==> src/rtl/security_pkg.sv <==
// Shared types and constants for the security device front panel.
package security_pkg;

    localparam int unsigned DIGIT_W = 4;
    localparam int unsigned BUF_W   = 16;
    localparam int unsigned FAIL_W  = 3;

    typedef enum logic [1:0] {
        ST_ENTRY   = 2'd0,
        ST_CHECK   = 2'd1,
        ST_OPEN    = 2'd2,
        ST_LOCKOUT = 2'd3
    } state_t;

    localparam logic [DIGIT_W-1:0] KEY_CLEAR = 4'hC;
    localparam logic [DIGIT_W-1:0] KEY_ENTER = 4'hE;

    localparam logic [1:0] MODE_OPEN   = 2'b00;
    localparam logic [1:0] MODE_LOCKED = 2'b01;
    localparam logic [1:0] MODE_ALARM  = 2'b10;
    localparam logic [1:0] MODE_BLANK  = 2'b11;

    // Banner shown for each controller state.
    function automatic logic [1:0] mode_of(state_t s);
        case (s)
            ST_OPEN:    return MODE_OPEN;
            ST_LOCKOUT: return MODE_ALARM;
            default:    return MODE_LOCKED;
        endcase
    endfunction

endpackage

==> src/rtl/cycle_timer.sv <==
// Loadable down-counter that stops at zero; zero flag is registered.
module cycle_timer #(
    parameter int unsigned WIDTH = 4
) (
    input  logic             clk,
    input  logic             reset,
    input  logic             load,
    input  logic [WIDTH-1:0] value,
    output logic             zero
);

    logic [WIDTH-1:0] count;

    // Load takes priority; otherwise count down and hold at zero.
    always_ff @(posedge clk) begin
        if (reset) begin
            count <= '0;
            zero  <= 1'b1;
        end else if (load) begin
            count <= value;
            zero  <= (value == '0);
        end else if (count != '0) begin
            count <= count - WIDTH'(1);
            zero  <= (count == WIDTH'(1));
        end
    end

endmodule

==> src/rtl/code_entry_ctrl.sv <==
// Passcode entry / check / open / lockout sequencer for the display and lock.
// Optional feature: define CODE_CHANGE_EN to allow changing the code while open.
module code_entry_ctrl
    import security_pkg::*;
#(
    parameter int unsigned OPEN_CYCLES    = 100_000_000,
    parameter int unsigned LOCKOUT_CYCLES = 500_000_000,
    parameter int unsigned MAX_FAIL       = 3,
    parameter logic [15:0] RESET_CODE     = 16'h1234
) (
    input  logic        clk,
    input  logic        reset,
    input  logic        key_valid,
    input  logic [3:0]  key_code,
    output logic [15:0] digits,
    output logic [1:0]  disp_mode,
    output logic [3:0]  valid,
    output logic        unlock,
    output logic        alarm
);

    localparam int unsigned MAX_CYC = (OPEN_CYCLES > LOCKOUT_CYCLES) ? OPEN_CYCLES : LOCKOUT_CYCLES;
    localparam int unsigned TW      = (MAX_CYC > 1) ? $clog2(MAX_CYC) : 1;

    state_t              state_q, state_d;
    logic [BUF_W-1:0]    digits_d;
    logic [3:0]          valid_d;
    logic [FAIL_W-1:0]   fail_q, fail_d;
    logic [BUF_W-1:0]    stored_code;
    logic                tmr_load;
    logic [TW-1:0]       tmr_value;
    logic                tmr_zero;

    logic is_digit, is_clear, is_enter, buf_full, buf_empty, last_fail;

    assign is_digit  = (key_code <= 4'd9);
    assign is_clear  = (key_code == KEY_CLEAR);
    assign is_enter  = (key_code == KEY_ENTER);
    assign buf_full  = (valid == 4'hF);
    assign buf_empty = (valid == 4'h0);
    assign last_fail = ((4'({1'b0, fail_q}) + 4'd1) == 4'(MAX_FAIL));

`ifdef CODE_CHANGE_EN
    logic [BUF_W-1:0] code_q, code_d;
    assign stored_code = code_q;

    // Programmable code register, reverts to the reset code.
    always_ff @(posedge clk) begin
        if (reset) code_q <= RESET_CODE;
        else       code_q <= code_d;
    end
`else
    assign stored_code = RESET_CODE;
`endif

    cycle_timer #(.WIDTH(TW)) u_timer (
        .clk   (clk),
        .reset (reset),
        .load  (tmr_load),
        .value (tmr_value),
        .zero  (tmr_zero)
    );

    // State register.
    always_ff @(posedge clk) begin
        if (reset) state_q <= ST_ENTRY;
        else       state_q <= state_d;
    end

    // Next state, buffer, fail counter and timer control.
    always_comb begin
        state_d   = state_q;
        digits_d  = digits;
        valid_d   = valid;
        fail_d    = fail_q;
        tmr_load  = 1'b0;
        tmr_value = '0;
`ifdef CODE_CHANGE_EN
        code_d    = code_q;
`endif
        case (state_q)
            ST_ENTRY: begin
                if (key_valid) begin
                    if (is_digit && !buf_full) begin
                        digits_d = {digits[11:0], key_code};
                        valid_d  = {valid[2:0], 1'b1};
                    end else if (is_clear) begin
                        digits_d = '0;
                        valid_d  = '0;
                    end else if (is_enter && buf_full) begin
                        state_d = ST_CHECK;
                    end
                end
            end
            ST_CHECK: begin
                digits_d = '0;
                valid_d  = '0;
                if (digits == stored_code) begin
                    fail_d    = '0;
                    state_d   = ST_OPEN;
                    tmr_load  = 1'b1;
                    tmr_value = TW'(OPEN_CYCLES - 1);
                end else if (last_fail) begin
                    fail_d    = '0;
                    state_d   = ST_LOCKOUT;
                    tmr_load  = 1'b1;
                    tmr_value = TW'(LOCKOUT_CYCLES - 1);
                end else begin
                    fail_d  = fail_q + FAIL_W'(1);
                    state_d = ST_ENTRY;
                end
            end
            ST_OPEN: begin
                if (tmr_zero) begin
                    state_d  = ST_ENTRY;
                    digits_d = '0;
                    valid_d  = '0;
                end else if (key_valid) begin
`ifdef CODE_CHANGE_EN
                    if (is_digit && !buf_full) begin
                        digits_d = {digits[11:0], key_code};
                        valid_d  = {valid[2:0], 1'b1};
                    end else if (is_enter && buf_full) begin
                        code_d   = digits;
                        digits_d = '0;
                        valid_d  = '0;
                        state_d  = ST_ENTRY;
                    end else if (is_clear) begin
                        digits_d = '0;
                        valid_d  = '0;
                        if (buf_empty) state_d = ST_ENTRY;
                    end
`else
                    if (is_clear) state_d = ST_ENTRY;
`endif
                end
            end
            ST_LOCKOUT: begin
                if (tmr_zero) state_d = ST_ENTRY;
            end
            default: state_d = ST_ENTRY;
        endcase
    end

    // Registered datapath and state-decoded outputs.
    always_ff @(posedge clk) begin
        if (reset) begin
            digits    <= '0;
            valid     <= '0;
            fail_q    <= '0;
            disp_mode <= MODE_LOCKED;
            unlock    <= 1'b0;
            alarm     <= 1'b0;
        end else begin
            digits    <= digits_d;
            valid     <= valid_d;
            fail_q    <= fail_d;
            disp_mode <= mode_of(state_d);
            unlock    <= (state_d == ST_OPEN);
            alarm     <= (state_d == ST_LOCKOUT);
        end
    end

endmodule
==> config.mk <==
export PLATFORM = ihp-sg13g2
export DESIGN_NAME = code_entry_ctrl
export DESIGN_NICKNAME = d
export VERILOG_FILES = /design/src/rtl/security_pkg.sv /design/src/rtl/cycle_timer.sv /design/src/rtl/code_entry_ctrl.sv
export SDC_FILE = /design/constraint.sdc
export NUM_CORES = 1
export LEC_CHECK = 0
export BUFFER_PORTS_ARGS = -buffer_cell sg13g2_buf_1
export CORE_MARGIN = 24
export CORE_UTILIZATION = 50
export CTS_CLUSTER_SIZE = 4
export DETAILED_ROUTE_END_ITERATION = 7
export GPL_TIMING_DRIVEN = 0
export HOLD_SLACK_MARGIN = 0.05
export PLACE_DENSITY = 0.82
export SYNTH_ARGS = -nofsm -noshare
export SYNTH_HDL_FRONTEND = slang
export SYNTH_SLANG_ARGS = --single-unit
==> constraint.sdc <==
create_clock -name clk -period 1.7 [get_ports clk]
set_clock_uncertainty 0.2 [all_clocks]
set_input_delay 0.17 -clock clk [delete_from_list [all_inputs] [get_ports clk]]
set_output_delay 0.17 -clock clk [all_outputs]
set_load 0.005 [all_outputs]
Word level (Yosys, flattened, before mapping)
Cells that the tools add are included.

word-level totals
  register bits = 59
  logic and storage cells = 70
  bits of input ports = 7

cells by class
  muxes and demuxes = 34
  add/subtract/negate cells = 3
  reductions and logical operators = 9
  equality and inequality tests = 14
  order comparisons = 1

operator list
  operator               count
  $mux 29                5
  $mux 16                4
  $pmux 16 s3            1
  $eq 29x1->1 const B    1
  $logic_not 29->1       1
  $reduce_bool 29->1     1
  $sub 29x1->29 const B  1
  $mux 2                 10
  $eq 16x13->1 const B   1
  $mux 4                 4
  $eq 4x4->1 const B     3
  $pmux 4 s3             1
  $eq 2x2->1 const B     4
  $pmux 2 s4             1
  $mux 3                 2
  $mux 1                 5
  $add 3x1->4 const B    1
  $eq 4x2->1 const B     1
  $le 4x4->1 const B     1
  $pmux 2 s2             1
  $reduce_and 4->1       1
  $add 3x1->3 const B    1
  $ne 3x3->1 const B     1
  $reduce_bool 3->1      1
  other kinds (7)        8

Longest topological paths before layout
Gate-level depths: netlist of the first run.

  depth in word-level cells = 9
  mapped depth = 8
  mapped depth without buffers = 7

Hierarchy
A second synthesis of the first run with hierarchy kept.

unflattened totals
  cell total of the unflattened synthesis = 367
  area total of the unflattened synthesis = 5929.4 um2

by module, submodules not included
  module           area an instance (um2)  cells an instance  times used
  cycle_timer      3427.4                  231                1
  code_entry_ctrl  2502.0                  136                1

Worst setup path before layout of the first run
No wires, ideal clock.

  kind = register -> register
  from = register u_timer.count[5]
  to = register u_timer.count[21]
  data arrival time = 1.110 ns
  setup time = 0.124 ns
  slack = 0.266 ns
  period minus slack after synthesis = 1.434 ns
  cell stages (with the launch flop) = 8
  path through = dfrbpq_1 nor3_1 nand4_1 buf_4 nor4_1 xor2_1 nand2_1 a21oi_1

between the ends
  cells in the longest elaborated chain, start to end = 3

ends and longest elaborated chain
  what                      RTL line           RTL
  start: declaration        cycle_timer.sv:12  logic [WIDTH-1:0] count;
  start signal: assignment  cycle_timer.sv:20  count <= value;
  start signal: assignment  cycle_timer.sv:23  count <= count - WIDTH'(1);
  $sub 29x1->29             cycle_timer.sv:23
  $mux 29                   cycle_timer.sv:22  end else if (count != '0) begin
  $mux 29                   cycle_timer.sv:19  end else if (load) begin

Several ways; a longest one is shown, not always the timed one. The select of a mux whose other input is x is not followed.
A chain may end at the register's enable or synchronous reset.

Worst setup path in the final report of the first run
  from = register u_timer.count[3]
  to = register u_timer.count[21]

The elaborated chain is that of the path after synthesis.

==> results of run 1 <==
## final timing paths
path / end / slack, ns / cells past startpoint / from
hold / removal: u_timer.count[28]$_SDFFE_PP0P_ / 0.12 / 2 / u_timer.count[28]$_SDFFE_PP0P_
setup / recovery: u_timer.count[21]$_SDFFE_PP0P_ / 0.03 / 10 / u_timer.count[3]$_SDFFE_PP0P_
hold reg to reg: u_timer.count[28]$_SDFFE_PP0P_ / 0.12 / 2 / u_timer.count[28]$_SDFFE_PP0P_
setup reg to reg: u_timer.count[21]$_SDFFE_PP0P_ / 0.03 / 10 / u_timer.count[3]$_SDFFE_PP0P_
## power groups by stage
stage | Clock, W | Sequential [W] | Combinational (W)
after CTS | 0.00113 | 0.00223 | 0.000956
after global placement | 0 | 0.00224 | 0.000837
after global routing | 0.00119 | 0.00226 | 0.00122
after floorplan | 0 | 0.00222 | 0.000708
after detailed placement | 0 | 0.00225 | 0.000880
final | 0.00112 | 0.00225 | 0.00110
## synth_stat cells (all sizes together)
cell type / number
o21ai: 9
tiehi: 1
mux2: 2
nand2: 22
xor2: 4
or4: 3
a21o: 4
buf: 14
dfrbpq: 59
or3: 1
nand2b: 2
nand4: 7
a221oi: 3
nor4: 10
nor2: 39
or2: 7
a21oi: 31
xnor2: 11
nor3: 14
and2: 3
nand3: 6
and3: 2
nand3b: 4
nor2b: 11
inv: 9
a22oi: 20
## per-layer routing
metal	vias to the layer above	wire length (µm)	track usage (%)
Metal1	1335	-	-
Metal2	1140	5830	17.5
Metal3	75	4010	9.27
Metal4	0	414	0.372
Metal5	-	0	0
## state kept, by name, summed over array words and instances (netlist names), 2 cells and up
register	cells
u_timer.count	29
digits	16
valid	4
fail_q	3
disp_mode	2
state_q	2
## final cells by class
cell class              instances  area [µm²]  area share [%]
flip-flops and latches         59        2900            42.9
multi-input cells             215        2220            33.0
repair buffers                 67         582            8.64
tie cells                      59         428            6.35
clock buffers                  17         392            5.81
plain buffers                  14         143            2.13
inverters                       9        49.0           0.727
clock inverters                 5        27.2           0.404
## stage by stage
| step | utilization (%) | hold slack (ns) |
|---|---|---|
| after global placement | 58.5 | 0.0853 |
| after global routing | 67.4 | 0.141 |
| after detailed placement | 59.4 | 0.110 |
| after floorplan | - | 0.0726 |
| final | 67.4 | 0.117 |
| after CTS | 65.5 | 0.124 |
## critical path, cell delays in order (launching register included)
cell and delay, ns:
dfrbpq_2 0.19, nor3_2 0.15, nand4_1 0.14, buf_2 0.13, buf_1 0.09, buf_4 0.09, buf_8 0.09, nor4_2 0.17
xor2_1 0.15, nand2_1 0.07, a21oi_1 0.08
## kinds of logic (layout without fill, tap and decap cells)
kind of cell | after synthesis | in the layout | synth area share [%]
other | 1 | 59 | 0.139
XOR/XNOR | 15 | 15 | 4.17
flip-flops | 59 | 59 | 55.4
multiplexers | 2 | 2 | 0.695
buffers and inverters | 23 | 112 | 3.68
AO/OA/AOI/OAI | 67 | 67 | 12.9
AND/OR/NAND/NOR | 131 | 131 | 23.0
## repair_timing
| item | 4_1_cts | 5_1_grt |
|---|---|---|
| hold buffers | 6 | 0 |
| resized for setup | 7 | 17 |
| setup buffers | 8 | 12 |
| pin swaps | 8 | 14 |
| endpoints found under the setup margin | 24 | 19 |
| endpoints found under the hold margin | 23 | 0 |
==> flow_summary.json, run 1 <==
{
  "num_rows": 26,
  "fp.coreArea_um2": 10000,
  "io_pins": 31,
  "internal_power_w": 0.00336,
  "crit_path_max_fanout": 8,
  "n_fill_cell": 497,
  "fin_crit_sh_pct": 98.3,
  "synth.distinct_cells": 35,
  "yosysTopAreaCell": "dfrbpq_1",
  "tritoncts": "done",
  "leakage_nw": 241,
  "start_util_pct": 52.2,
  "wl_um": 10300,
  "sw_frac_of_total_pct": 24.6,
  "clk_pin_slew_ns": 0.03,
  "seqPwrFrac_pct": 50.3,
  "ir_drop_mv": 10.6,
  "min_period_ns": 1.67,
  "violations": "fanout limit",
  "gp_congestion": 0.534,
  "cts_inserted_buffers": 17,
  "die_w_um": 150,
  "grt_pass1_vias": 2566,
  "fmax_mhz": 598,
  "tightest_slew_ns": 0.256,
  "crit_type": "flop to flop",
  "dp_hpwl_um": 7270,
  "yosysWarnings": 1,
  "slew_headroom_pct": 89.8,
  "layout-drive-gt1-share_pct": 12.1,
  "antenna_found_initial": 0,
  "ys_seq_elements": 59,
  "die_h_um": 150,
  "crit_path_end_kind": "flop",
  "clk_latency_ns": 0.33,
  "via_per_inst": 5.73,
  "cp.required_ns": 1.70,
  "instances_no_fill": 445,
  "drt_iter0_drc": 183,
  "setup_viol": 0,
  "drv_cap": 0,
  "ys_seq_area_share_pct": 55.4,
  "yosys.area.top_type_share_pct": 55.4,
  "p_per_area_nw_per_um2": 662,
  "critPathArrivalTime_ns": 1.67,
  "diodes": 0,
  "clockPowerShare_pct": 25.1,
  "gr-usage-all-layers_pct": 6.53,
  "place_area_um2": 5940,
  "well_tap_count": 0,
  "hold_class": "flop to flop",
  "dieArea_um2": 22600,
  "h-tree-depth": 4,
  "pwr-share-comb_pct": 24.6,
  "post-place-cells": 397,
  "route.detailed.drc": 0,
  "portBuffers": 29,
  "post_synth.cell_area_avg_um2": 17.5,
  "dr.pass1.iters": 4,
  "status": "finished with violations",
  "hold_violations": 0,
  "fin_setup_tns_ns": 0,
  "vias": 2550,
  "overflow": 0,
  "power_switching_w": 0.00110,
  "root_buffer": "buf_4",
  "antenna_left": 0,
  "slew_viol_final": 0,
  "syn_to_final_growth_pct": 29.1,
  "pre_cts_ws_ns": -0.261,
  "synth_area_leaders": "dfrbpq_1 (55%), a21oi_1 (5.4%), nor2_1 (5.3%)",
  "drv_fanout": 1,
  "clock_path_buffers": 2,
  "worst_slack_ns": 0.0286,
  "routedWlPerCell_um": 23.0,
  "layout_common_cells": "buf_1 (63), tiehi (59), dfrbpq_1 (56), nor2_1 (36), a21oi_1 (30)",
  "grt_pass1_wl_um": 16200,
  "p_total_w": 0.00446,
  "mostFrequentLayoutCell": "buf_1",
  "final_nets": 449,
  "critPathLaunchType": "flop",
  "grt_max_degree": 17,
  "netlist_instances": 298,
  "finalInstanceArea_um2": 6740,
  "clock-sinks": 59,
  "netlist_area_um2": 5220
}
No activity file was read; power rests on OpenSTA's default activity.
==> run 2: changes to the inputs <==
==> constraint.sdc (replaced) <==
create_clock -name clk -period 1.7 [get_ports clk]
set_clock_uncertainty 0.2 [all_clocks]
set_input_delay 0.34 -clock clk [delete_from_list [all_inputs] [get_ports clk]]
set_output_delay 0.34 -clock clk [all_outputs]
set_load 0.1 [all_outputs]
==> run 2 against run 1 <==
  * The run still ends with fanout limit unresolved
  * Clock-buffer cell count unchanged
  * Cell area decreased by 0.48%
  * Setup slack got worse by 0.010 ns
  * Register-to-register slack about the same
  * Clock power about the same
  * Global-route usage decreased by 0.059 points
  * Critical path type unchanged
  * Largest cell class unchanged
  * Largest power group unchanged
==> flow_summary.json, run 2 (same netlist as run 1, synthesis figures left out) <==
{
  "layout-drive-gt1-share_pct": 12.9,
  "start_util_pct": 52.2,
  "final_nets": 447,
  "p_per_area_nw_per_um2": 670,
  "hold_path_end": "digits[1]$_SDFFE_PP0P_",
  "vias": 2516,
  "leakage_nw": 242,
  "setup_viol": 0,
  "gr-usage-all-layers_pct": 6.47,
  "min_period_ns": 1.68,
  "reg_top3": "u_timer.count x29, digits x16, valid x4",
  "p_total_w": 0.00450,
  "cp_num_buf_inv": 3,
  "die_h_um": 150,
  "hp-start": "key_code[1]",
  "r2r-end": "u_timer.count[10]$_SDFFE_PP0P_",
  "portBuffers": 29,
  "route.detailed.drc": 0,
  "post-place-cells": 397,
  "fp.coreArea_um2": 10000,
  "ir_drop_mv": 10.6,
  "syn_to_final_growth_pct": 28.5,
  "well_tap_count": 0,
  "io_pins": 31,
  "cp_cell_sequence": "nor4_2 > nand4_1 > nor3_2 > buf_8 > buf_4 > a22oi_1 > buf_2 > nand2_1 > a21oi_1",
  "h-tree-depth": 4,
  "fmax_mhz": 595,
  "clk_latency_ns": 0.33,
  "diodes": 0,
  "drt_iter0_drc": 189,
  "drv_cap": 0,
  "critPathArrivalTime_ns": 1.69,
  "slew_headroom_pct": 82.6,
  "grt_pass1_vias": 2557,
  "n_fill_cell": 496,
  "worst_r2r_path_depth": 9,
  "wl_um": 10200,
  "cp.required_ns": 1.70,
  "layout_common_cells": "buf_1 (59), tiehi (59), dfrbpq_1 (56), nor2_1 (36), a21oi_1 (30)",
  "critPathLaunchType": "flop",
  "crit_type": "flop to flop",
  "via_per_inst": 5.68,
  "top_register": "u_timer.count",
  "tritoncts": "done",
  "crit_path_end_kind": "flop",
  "slew_viol_final": 0,
  "antenna_found_initial": 0,
  "dp_hpwl_um": 7270,
  "routedWlPerCell_um": 23.0,
  "clock_path_buffers": 2,
  "dr.pass1.iters": 4,
  "die_w_um": 150,
  "multiInputGateArea_um2": 2220,
  "gp_congestion": 0.534,
  "largest_register_ffs": 29,
  "clock-sinks": 59,
  "clk_pin_slew_ns": 0.03,
  "critPathTopFamily": "simple AND/OR/NAND/NOR gates",
  "overflow": 0,
  "root_buffer": "buf_4",
  "grt_pass1_wl_um": 16100,
  "hold_class": "input pin to flop",
  "tightest_slew_ns": 0.436,
  "fin_crit_sh_pct": 98.9,
  "grt_max_degree": 17,
  "instances_no_fill": 443,
  "pre_cts_ws_ns": -0.261,
  "cts_inserted_buffers": 17,
  "cpPeakStageDelay_ns": 0.22,
  "antenna_left": 0,
  "dieArea_um2": 22600,
  "drv_fanout": 1,
  "seqCellArea_um2": 2900,
  "worst_slack_ns": 0.0183,
  "status": "finished with violations",
  "critical_path_cell_count": 9,
  "fin_util_pct": 67.1,
  "slowest_stage": "dfrbpq_1",
  "crit_path_max_fanout": 8,
  "crit-reg2reg-launch": "u_timer.count[18]$_SDFFE_PP0P_",
  "violations": "fanout limit",
  "r2r_setup_slack_ns": 0.02,
  "num_rows": 26,
  "hold_depth": 3,
  "hold_violations": 0
}
## run 2: cell types whose count changed in the layout (fill, tap and decap cells not counted), sizes merged
cell	previous run	this run
dlygate4sd3	6	4
## run 2: how the worst max path moves through the flow
| stage | end | slack (ns) | from |
|---|---|---|---|
| 2_1_floorplan | u_timer.count[13]$_SDFFE_PP0P_ | 0.02 | digits[2]$_SDFFE_PP0P_ |
| 3_3_place_gp | u_timer.count[15]$_SDFFE_PP0P_ | 0.02 | u_timer.count[10]$_SDFFE_PP0P_ |
| 3_5_place_dp | u_timer.count[15]$_SDFFE_PP0P_ | -0.26 | u_timer.count[10]$_SDFFE_PP0P_ |
| 4_1_cts | u_timer.count[27]$_SDFFE_PP0P_ | 0.003 | u_timer.count[10]$_SDFFE_PP0P_ |
| 5_1_grt | u_timer.count[27]$_SDFFE_PP0P_ | -0.08 | u_timer.count[3]$_SDFFE_PP0P_ |
| 6_report | u_timer.count[10]$_SDFFE_PP0P_ | 0.02 | u_timer.count[18]$_SDFFE_PP0P_ |
## run 2: area by class of cell
| class | count | share of cell area [%] |
|---|---|---|
| tie cells | 59 | 6.38 |
| multi-input cells | 215 | 33.0 |
| clock inverters | 5 | 0.406 |
| repair buffers | 65 | 8.30 |
| flip-flops and latches | 59 | 43.2 |
| plain buffers | 14 | 2.14 |
| inverters | 9 | 0.730 |
| clock buffers | 17 | 5.84 |
## run 2: report_power, final
part / switching [W] / internal (W)
registers: 0.000108 / 0.00214
logic: 0.000620 / 0.000514
clock network: 0.000401 / 0.000716
## run 2: worst register-to-register path, stage by stage, from the launching register on
cell and delay (ns):
dfrbpq_1 0.22, nor4_2 0.17, nand4_1 0.20, nor3_2 0.21, buf_8 0.13, buf_4 0.11, a22oi_1 0.09, buf_2 0.11
nand2_1 0.04, a21oi_1 0.07
## run 2: per-layer routing
metal / part of all wire, % / global-route usage, % / up-vias / routed length, µm
Metal5: 0.0098 / 0 / - / 1
Metal2: 56 / 17.4 / 1105 / 5730
Metal1: - / - / 1330 / -
Metal4: 4.5 / 0.289 / 2 / 460
Metal3: 39 / 9.24 / 79 / 4010
## run 2: what timing repair did
action	in CTS	in global routing
setup buffers	8	12
gates resized for setup	7	20
endpoints found under the setup margin	24	35
hold buffers	4	0
pin swaps	8	15
endpoints found under the hold margin	5	0
cloned	0	0
## run 2: through the flow
stage / TNS (ns) / cell area, µm² / hold slack, ns
2_1_floorplan: 0 / 5640 / 0.0726
3_3_place_gp: 0 / 5850 / 0.0853
3_5_place_dp: -3.17 / 5940 / 0.110
4_1_cts: 0 / 6520 / 0.0621
5_1_grt: -0.482 / 6710 / 0.0692
6_report: 0 / 6710 / 0.0780
==> run 3: changes to the inputs <==
RECOVER_POWER = 25   (was default)
clock period = 1.8 ns   (was 1.7 ns; I/O delays follow)
==> run 3 against run 2 <==
  * The flow still finishes with violations (fanout limit)
  * Routed wire length decreased by 5.0%
  * Sequential cell count unchanged
  * Via count decreased by 4.9%
  * Critical endpoint unchanged
==> flow_summary.json, run 3 (same netlist as run 1, synthesis figures left out) <==
{
  "status": "finished with violations",
  "violations": "fanout limit",
  "route.detailed.drc": 0,
  "multiInputGateArea_um2": 2180,
  "pwr-share-comb_pct": 22.9,
  "crit_path_max_fanout": 8,
  "clockPowerShare_pct": 25.6,
  "fin_util_pct": 65.1,
  "setup_viol": 0,
  "gr-usage-all-layers_pct": 6.36,
  "power_switching_w": 0.00101,
  "h-tree-depth": 4,
  "top_register": "u_timer.count",
  "dp_hpwl_um": 7270,
  "grt_max_degree": 17,
  "dieArea_um2": 22600,
  "antenna_left": 0,
  "die_w_um": 150,
  "via_per_inst": 5.57,
  "seqCellArea_um2": 2890,
  "portBuffers": 29,
  "start_util_pct": 52.2,
  "hold_violations": 0,
  "critPathLaunchType": "flop",
  "layout-drive-gt1-share_pct": 10.5,
  "layout_common_cells": "tiehi (59), dfrbpq_1 (58), buf_1 (53), nor2_1 (36), a21oi_1 (31)",
  "final_nets": 434,
  "syn_to_final_growth_pct": 24.8,
  "hold_class": "input pin to flop",
  "diodes": 0,
  "dr.pass1.iters": 4,
  "seqPwrFrac_pct": 51.4,
  "finalInstanceArea_um2": 6520,
  "grt_pass1_wl_um": 15800,
  "slew_headroom_pct": 82.6,
  "crit_path_end_kind": "flop",
  "clock-sinks": 59,
  "well_tap_count": 0,
  "drv_cap": 0,
  "place_area_um2": 5940,
  "p_total_w": 0.00410,
  "rsz0062_at_grt": "yes",
  "clk_latency_ns": 0.33,
  "clk_pin_slew_ns": 0.03,
  "p_per_area_nw_per_um2": 630,
  "fmax_mhz": 583,
  "wl_metal4_um": 300,
  "tritoncts": "done",
  "antenna_found_initial": 0,
  "crit_type": "flop to flop",
  "die_h_um": 150,
  "tightest_slew_ns": 0.437,
  "grt_pass1_vias": 2539,
  "wl_metal3_um": 3850,
  "sw_frac_of_total_pct": 24.6,
  "worst_slack_ns": 0.0852,
  "ir_drop_mv": 9.35,
  "mostFrequentLayoutCell": "tiehi",
  "cp.required_ns": 1.80,
  "gp_congestion": 0.534,
  "min_period_ns": 1.71,
  "n_fill_cell": 516,
  "fp.coreArea_um2": 10000,
  "io_pins": 31,
  "root_buffer": "buf_4",
  "clock_path_buffers": 2,
  "drt_iter0_drc": 177,
  "reg_top3": "u_timer.count x29, digits x16, valid x4",
  "wl_um": 9700,
  "slew_viol_final": 0,
  "fin_hold_ws_ns": 0.0674,
  "vias": 2393,
  "drv_fanout": 1,
  "pre_cts_ws_ns": -0.161,
  "largest_register_ffs": 29,
  "routedWlPerCell_um": 22.6,
  "critPathArrivalTime_ns": 1.72,
  "num_rows": 26,
  "routedLengthmetal2_um": 5540,
  "fin_crit_sh_pct": 95.3,
  "internal_power_w": 0.00309,
  "overflow": 0,
  "leakage_nw": 250,
  "cts_inserted_buffers": 17
}
[run 3: routing by layer]
| layer | track usage [%] | part of all wire [%] | up-vias |
|---|---|---|---|
| Metal1 | - | - | 1304 |
| Metal2 | 16.9 | 57 | 1044 |
| Metal3 | 9.30 | 40 | 45 |
| Metal4 | 0.186 | 3.1 | 0 |
| Metal5 | 0 | 0 | - |
[run 3: power by group through the flow]
| stage | Combinational, W | Sequential, W | Clock [W] |
|---|---|---|---|
| CTS | 0.000903 | 0.00211 | 0.00107 |
| floorplan | 0.000669 | 0.00213 | 0 |
| finish | 0.000941 | 0.00211 | 0.00105 |
| global route | 0.00105 | 0.00213 | 0.00113 |
| detailed placement | 0.000864 | 0.00212 | 0 |
| global placement | 0.000823 | 0.00212 | 0 |
[run 3: final timing paths]
kind,startpoint,to,slack [ns],depth (start not counted)
max,u_timer.count[18]$_SDFFE_PP0P_,u_timer.count[10]$_SDFFE_PP0P_,0.09,9
min reg2reg,u_timer.count[23]$_SDFFE_PP0P_,u_timer.count[23]$_SDFFE_PP0P_,0.12,2
max reg2reg,u_timer.count[18]$_SDFFE_PP0P_,u_timer.count[10]$_SDFFE_PP0P_,0.09,9
min,key_code[2],digits[2]$_SDFFE_PP0P_,0.07,3
[run 3: through the flow]
step	setup TNS [ns]	instances
finish	0	430
global route	-0.0207	430
CTS	-0.00583	426
detailed placement	-1.13	397
global placement	0	385
floorplan	0	356
[run 3: worst max-delay path, stage by stage, from the launching register on]
cell and delay (ns):
dfrbpq_1 0.21, nor4_1 0.21, nand4_1 0.22, nor3_2 0.18, buf_8 0.12, buf_2 0.12, a22oi_1 0.12, buf_1 0.10
nand2_1 0.04, a21oi_1 0.07
[run 3: final cells by class]
class	instances	share of cell area, %
buffer	14	2.20
clock buffer	17	6.02
clock inverter	5	0.418
inverter	9	0.752
multi-input combinational	215	33.4
sequential	59	44.4
tie	59	6.57
timing repair buffer	52	6.21
[run 3: what timing repair did]
item | in CTS | in global routing
gates resized for setup | 2 | 9
pin swaps | 6 | 5
hold buffers | 2 | 0
setup buffers | 5 | 4
setup endpoints to repair | 20 | 20
endpoints found under the hold margin | 2 | 0
